<file path="src/rtl/fir_coef_bank.sv">
//==============================================================================
// Module      : fir_coef_bank
// Description : Ping-pong FIR coefficient store. The filter reads the active
//               bank while a host stream fills the shadow bank; a swap makes
//               the shadow bank active at a clean cycle boundary.
//               Optional feature macro: COEF_SYM_EN (symmetric half-length
//               banks with folded read addressing).
// Revision    : 1.0 - initial release
//==============================================================================
`default_nettype none

module fir_coef_bank #(
    parameter  int DW   = 16,
    parameter  int TAPS = 64,
    localparam int AW   = $clog2(TAPS)
) (
    input  logic          clk,
    input  logic          rst,
    input  logic          ld_start,
    input  logic          ld_valid,
    output logic          ld_ready,
    input  logic [DW-1:0] ld_data,
    output logic          ld_done,
    input  logic          swap_req,
    output logic          swap_ack,
    output logic          act_bank,
    input  logic          rd_en,
    input  logic [AW-1:0] rd_addr,
    output logic [DW-1:0] rd_data,
    output logic          rd_valid
);

`ifdef COEF_SYM_EN
    localparam int NLD = TAPS / 2;
`else
    localparam int NLD = TAPS;
`endif
    localparam int CW = (NLD > 1) ? $clog2(NLD) : 1;

    typedef enum logic [1:0] {
        ST_IDLE = 2'd0,
        ST_LOAD = 2'd1,
        ST_FULL = 2'd2
    } state_t;

    state_t          r_state;
    logic [CW-1:0]   r_cnt;
    logic [1:0]      r_loaded;
    logic            r_pend;
    logic [DW-1:0]   r_mem [2][NLD];

    logic            w_wr_en;
    logic            w_last;
    logic            w_oor;
    logic [CW-1:0]   w_idx;
    logic [DW-1:0]   w_rd_word;

    assign w_wr_en = (r_state == ST_LOAD) && ld_valid && ld_ready && !ld_start;
    assign w_last  = (r_cnt == CW'(NLD - 1));

    // Loader FSM; the shadow bank is always the one not currently active.
    always_ff @(posedge clk or posedge rst) begin
        if (rst) begin
            r_state  <= ST_IDLE;
            r_cnt    <= '0;
            r_loaded <= 2'b00;
            r_pend   <= 1'b0;
            act_bank <= 1'b0;
            ld_ready <= 1'b0;
            ld_done  <= 1'b0;
            swap_ack <= 1'b0;
        end else begin
            ld_done  <= 1'b0;
            swap_ack <= 1'b0;
            case (r_state)
                ST_IDLE: begin
                    if (ld_start) begin
                        r_state            <= ST_LOAD;
                        r_cnt              <= '0;
                        ld_ready           <= 1'b1;
                        r_loaded[~act_bank] <= 1'b0;
                        r_pend             <= swap_req;
                    end else if (swap_req && r_loaded[~act_bank]) begin
                        act_bank <= ~act_bank;
                        swap_ack <= 1'b1;
                    end
                end
                ST_LOAD: begin
                    if (swap_req) begin
                        r_pend <= 1'b1;
                    end
                    if (ld_start) begin
                        r_cnt <= '0;
                    end else if (w_wr_en) begin
                        if (w_last) begin
                            r_loaded[~act_bank] <= 1'b1;
                            ld_done            <= 1'b1;
                            ld_ready           <= 1'b0;
                            r_state            <= ST_FULL;
                        end else begin
                            r_cnt <= r_cnt + 1'b1;
                        end
                    end
                end
                ST_FULL: begin
                    if (ld_start) begin
                        r_state            <= ST_LOAD;
                        r_cnt              <= '0;
                        ld_ready           <= 1'b1;
                        r_loaded[~act_bank] <= 1'b0;
                        r_pend             <= r_pend | swap_req;
                    end else if (swap_req || r_pend) begin
                        act_bank <= ~act_bank;
                        swap_ack <= 1'b1;
                        r_pend   <= 1'b0;
                        r_state  <= ST_IDLE;
                    end
                end
                default: begin
                    r_state  <= ST_IDLE;
                    ld_ready <= 1'b0;
                end
            endcase
        end
    end

    // Coefficient storage is intentionally left unreset.
    always_ff @(posedge clk) begin
        if (w_wr_en) begin
            r_mem[~act_bank][r_cnt] <= ld_data;
        end
    end

    always_comb begin
        w_idx = CW'(rd_addr);
`ifdef COEF_SYM_EN
        if (rd_addr >= AW'(TAPS / 2)) begin
            w_idx = CW'(AW'(TAPS - 1) - rd_addr);
        end
`endif
    end

    assign w_oor     = ({1'b0, rd_addr} >= (AW + 1)'(TAPS));
    assign w_rd_word = (w_oor || !r_loaded[act_bank]) ? '0 : r_mem[act_bank][w_idx];

    // Bank is sampled at issue, so a read racing a swap sees the old bank.
    always_ff @(posedge clk or posedge rst) begin
        if (rst) begin
            rd_data  <= '0;
            rd_valid <= 1'b0;
        end else begin
            rd_valid <= rd_en;
            if (rd_en) begin
                rd_data <= w_rd_word;
            end
        end
    end

endmodule

`default_nettype wire

</file>
<file path="config.mk">
export PLATFORM = asap7
export DESIGN_NAME = fir_coef_bank
export DESIGN_NICKNAME = d
export VERILOG_FILES = /design/src/rtl/fir_coef_bank.sv
export SDC_FILE = /design/constraint.sdc
export NUM_CORES = 2
export LEC_CHECK = 0
export BUFFER_PORTS_ARGS = -buffer_cell BUFx2_ASAP7_75t_R
export CORE_ASPECT_RATIO = 0.75
export CORE_MARGIN = 1
export CORE_UTILIZATION = 50
export CORNER = WC
export CTS_CLUSTER_SIZE = 8
export DETAILED_ROUTE_END_ITERATION = 8
export PLACE_DENSITY = 0.79
export SYNTH_ARGS = -nofsm -noshare
export SYNTH_HDL_FRONTEND = slang
export SYNTH_SLANG_ARGS = --single-unit
</file>
<file path="constraint.sdc">
# times in ps, capacitances in fF
create_clock -name clk -period 1140 [get_ports clk]
set_input_delay 57 -clock clk [delete_from_list [all_inputs] [get_ports clk]]
set_output_delay 57 -clock clk [all_outputs]
set_load 1 [all_outputs]
</file>
### After elaboration in Yosys (flattened, before gate mapping)

Memories as Yosys holds them, arrays and structs flattened.
Cells that the tools add are included.

* flip-flop bits (word level): 32
* latch bits: 0
* RAM bits: 2048
* bits in read-only memories: 0
* input port bits: 28
* output and inout port bits: 21
* word-level logic and storage cells: 115
* memories: 1

Memories
* r_mem: words 2, bits a word 1024, read ports 1, clocked after memory_dff 0, write ports 1, line 50 `logic [DW-1:0] r_mem [2][NLD];`

* add/subtract/negate cells: 1
* $mul: 0
* divide/modulo/power cells: 0
* magnitude comparators: 6
* eq/ne operators: 16
* shift operators: 0
* muxes and demuxes: 55
* bitwise gates (word level): 7
* reduce and logical (&&, ||, !) cells: 19

Operators with widths (number)
* 1024-bit two-way mux: 1
* 16-bit binary-select mux with 6-bit select: 1
* 16-bit demux with 6-bit select: 1
* 16-bit two-way mux: 4
* 1-bit two-way mux: 26
* 6-bit two-way mux: 4
* 2-bit two-way mux: 10
* 2-bit inequality test (second input constant): 9
* 5-bit AND reduction: 3
* 7-bit >= comparator (second input constant): 2
* 6-bit inverter with 7-bit output: 2
* 6-bit case mux with 2 select lines: 1
* 4-bit AND reduction: 3
* 3-bit inequality test (second input constant): 3
* 7-bit by 1-bit < comparator with 1-bit output (second input constant): 1
* 6-bit by 1-bit adder with 6-bit output (second input constant): 1
* 6-bit == test (second input constant): 1
* 1-bit logical AND: 6
* 1-bit case mux with 2 select lines: 3
* 2-bit case mux with 3 select lines: 1
* 1-bit by 2-bit < comparator with 1-bit output (second input constant): 2
* 2-bit case mux with 2 select lines: 1
* 2-bit nonzero test: 2
* 1-bit case mux with 3 select lines: 1
* 15 further kinds: 15

### Logic depth before layout (Yosys ltp)

* word-level depth: 10
* mapped depth: 12
* mapped depth without buffers: 7

### Least setup slack after synthesis

Ideal clock, no wire load.

* kind: reg-to-reg
* from: register r_state[0]
* to: memory r_mem[1][501] (netlist bit)
* setup time: 28.3 ps
* arrival: 532.2 ps
* data required time: 1111.7 ps
* setup slack: 579.5 ps
* cell stages (with the launch flop): 10
* buffers on the path: 3
* period minus slack after synthesis: 560.5 ps
* path through: DFFASRHQNx1 > INVx1 > AND5x1 > BUFx3 > AND4x1 > BUFx3 > NAND2x1 > BUFx2 > NAND2x1 > OA21x2

* word-level cells in the longest chain between the ends: 6

RTL lines
* start, declared: line 46 `state_t r_state;`
* start signal, assigned: line 64 `r_state <= ST_IDLE;`
* start signal, assigned: line 78 `r_state <= ST_LOAD;`
* start signal, assigned: line 99 `r_state <= ST_FULL;`
* 2-bit by 1-bit == test with 1-bit output: line 58 `assign w_wr_en = (r_state == ST_LOAD) && ld_valid && ld_ready && !ld_start;`
* 1-bit logical AND (3 in a row): line 58
* 1-bit two-way mux: line 129 `if (w_wr_en) begin`
* 1024-bit two-way mux (not written as such): line 130 `r_mem[~act_bank][r_cnt] <= ld_data;`
* end, declared: line 50

Every way passes these cells.

### Worst setup path in the final report

* from: register act_bank
* to: register rd_data[6]

* word-level cells in the longest chain between the ends: 5
* elaborated cells on any way between the ends: 7
* classes of those cells: mux: 6; memory: 1

RTL lines
* start, declared: line 26 `output logic act_bank,`
* start signal, assigned: line 84 `act_bank <= ~act_bank;`
* start signal, assigned: line 113 `act_bank <= ~act_bank;`
* memory 2 x 1024 bit
* 16-bit binary-select mux with 6-bit select: line 144 `assign w_rd_word = (w_oor || !r_loaded[act_bank]) ? '0 : r_mem[act_bank][w_idx];`
* 16-bit two-way mux (not written as such) (2 in a row): line 144
* 16-bit two-way mux (*): line 144
* end signal, assigned: line 154 `rd_data <= w_rd_word;`
* end, declared: line 29 `output logic [DW-1:0] rd_data,`

Mark *: on every way between the ends. The rest lies on a longest branch, timed or not. The select of a mux whose other input is x is not followed.
A chain may end at the register's enable or synchronous reset.

==> metrics.yaml <==
cpMaxStageDelayCell: "BUFx3"
layout-drive-gt1-share: 0.2376
cp_num_buf_inv: 2
rsz0062_at_grt: "false"
via_per_inst: 9.037
total_power_uw: 5696
n_fill_cell: 11818
drcViolationCount: 0
arrival_ps: 1013
ys_seq_area_frac: 0.4363
crit_required_ps: 1292
grt_pass1_vias: 85516
io_buffers: 48
postCtsSetupRepairBufs: 0
cp_slowest_stage_delay_ps: 136
pre_cts_ws_ps: 322.8
hold_depth: 3
initial_core_util: 0.5021
dp_hpwl_mm: 21.01
cts.sinks: 2080
critPathLaunchType: "flop"
synthTopCellsByArea: "DFFHQNx1 (43%), AO21x1 (13%), NOR2x1 (10%)"
core_area_sq_um: 2782
worst_slew_pin_slew_ps: 308.9
dieHeight_um: 47.77
rows: 169
critical_path_depth: 9
grt_max_degree: 99
period_minus_slack_ps: 860.4
ys_types: 41
vias: 97356
path_class: "flop to flop"
final_cells: 10773
drt-initial-drc-count: 2629
fin_worst_skew_ps: 19.10
power_density_nw_per_um2: 3816
finalSetupViolations: 0
synth_compound_area_frac: 0.2713
h-tree-depth: 5
clock_latency_ps: 174
clockBufferDepth: 4
cts_root_buf: "BUFx16f"
dieArea_sq_um: 3011
path_clk_slew_ps: 15
syn_area_sq_um: 1397
report.final.slew_viol_count: 0
synth.avg_cell_area_sq_um: 0.1311
grt_pass1_wl_mm: 51.35
ys_ff_latch: 2080
path_delay_family: "compound AO/OA/AOI/OAI gates"
postLayoutSetupSlackWorst_ps: 279.6
dp.cells: 10367
timing.final.crit_share: 0.7547
maxCapViolations: 0
hp-class: "input pin to flop"
synth_comb_area_leader: "compound AO/OA/AOI/OAI gates"
cts_tree: "done"
fmax_ghz: 1.162
synthAdderAreaFrac: 0
synth.top_cell.area_share: 0.4276
synthArstFlopShare: 0.01538
path_cells: "BUFx5 -> BUFx3 -> OR2x2 -> OA211x2 -> AOI211x1 -> OA33x2 -> AO21x1 -> AO22x1 -> AO221x1"
synthFlopType: "DFFHQNx1"
die_x_um: 63.03
setup_tns_ps: 0
status: "completed"
synthXorXnorAreaFrac: 0.0005742
area_growth_pct: 6.862
holdWs_ps: 23.87
wl_per_cell_um: 3.266
track_usage: 0.1356
syn_inst: 10652
synth_area_leader_cell: "DFFHQNx1"
grt_overflow: 0
place.gp.congestion: 0.6012
power.leakage_uw: 19.50
max-slew-margin-rel: 0.03466
io_pins: 49
cts_hold_buf: 66
wl_mm: 35.19
r2r_cells: 9
peakVddDrop_v: 0.002109
yosys.area_share.simple: 0.2189
cts_buffers: 301
yosysWarnings: 1
finalHoldViolCount: 0
synth_common_cells: "AO21x1 (2,048), DFFHQNx1 (2,048), NOR2x1 (1,649), NAND2x1 (846), BUFx2 (831)"
postRouteAntennaNets: 0
crit_fanout: 75
layout.nets: 10255
crit_path_end_kind: "flop"
firstDrtPassIters: 6
antennaDiodeCount: 0
## final cells by class
| type | instances | area (sq um) | area share |
|---|---|---|---|
| clock inverter | 11 | 2.537 | 0.001700 |
| tie | 32 | 1.400 | 0.0009378 |
| sequential | 2080 | 609.3 | 0.4083 |
| clock buffer | 329 | 133.5 | 0.08944 |
| tap | 509 | 14.84 | 0.009945 |
| inverter | 436 | 19.41 | 0.01300 |
| timing repair buffer | 301 | 26.10 | 0.01749 |
| multi-input combinational | 7075 | 685.4 | 0.4592 |
## worst register-to-register path: stages, from the launching register on
cell         delay (ps)
DFFASRHQNx1         128
BUFx5               116
BUFx3               177
OR2x2               120
OA211x2              41
AOI211x1             21
OA33x2               74
AO21x1               46
AO22x1               61
AO221x1              53
## cell usage in the layout (no fill, tap or decap), types with 3 or more instances in the layout
master and n:
OAI21x1 148, OA211x2 605, DFFASRHQNx1 32, AND3x1 119, BUFx2 212, BUFx24 278
AND2x2 314, NAND2x1 846, AO221x1 81, CKINVDCx12 4, AO22x1 16, TIEHIx1 32
OR4x1 136, AO21x1 2048, INVx8 8, OA221x2 32, INVx2 3, INVx1 429
BUFx5 55, AO33x2 64, XNOR2x2 4, OR2x2 330, BUFx6f 14, AND4x1 13
NOR2x1 1649, AND2x4 28, AOI211x1 214, DFFHQNx1 2048, OA33x2 32, OA21x2 377
BUFx16f 33, BUFx3 36, OR3x1 6
## stage by stage
stage / util / cell area, sq um
4_1_cts: 0.5365 / 1492
3_3_place_gp: 0.4858 / 1352
5_1_grt: 0.5365 / 1492
6_report: 0.5365 / 1492
2_1_floorplan: - / 1398
3_5_place_dp: 0.4858 / 1352
## final timing paths
check	startpoint	end	slack (ps)
worst max-delay path	act_bank	rd_data[6]	280
max in group asynchronous	rst	rd_data[15]	996
min in group asynchronous	rst	rd_data[12]	34
worst min-delay path	ld_data[10]	r_mem[1][362]	24
worst min register to register	r_mem[1][398]	r_mem[1][398]	93
worst max register to register	act_bank	rd_data[6]	280
## cell families (layout without fill, tap and decap cells)
family,Yosys count,count (layout)
AO/OA/AOI/OAI,3622,3622
XOR/XNOR,5,5
buffers and inverters,1496,1077
flip-flops,2080,2080
other,1,32
AND/OR/NAND/NOR,3448,3448
## routing by layer
metal	up-vias	part of all wire	GRT usage	routed length (um)
M2	52902	0.34	0.3291	12020
M5	10	0.023	0.02112	810
M6	0	0.00040	0	14
M4	784	0.19	0.06052	6608
M7	-	0	0	0
M3	8637	0.45	0.2555	15740
M1	35023	-	-	-
## sequential cells by signal (all words and copies together) (netlist names)
signal and count:
rd_data 16, r_mem 2048, act_bank 1, r_loaded 2
ld_ready 1, r_state 2, rd_valid 1, swap_ack 1
r_cnt 6, r_pend 1, ld_done 1
## power breakdown
group | leakage, uW | total, uW | switching [uW] | internal (uW)
Combinational | 9.65 | 997 | 577 | 411
Sequential | 6.81 | 1850 | 38.8 | 1800
Clock | 3.04 | 2850 | 756 | 2090
Total | 19.5 | 5700 | 1370 | 4300
Note: power is estimated with default switching activity, not from simulation.
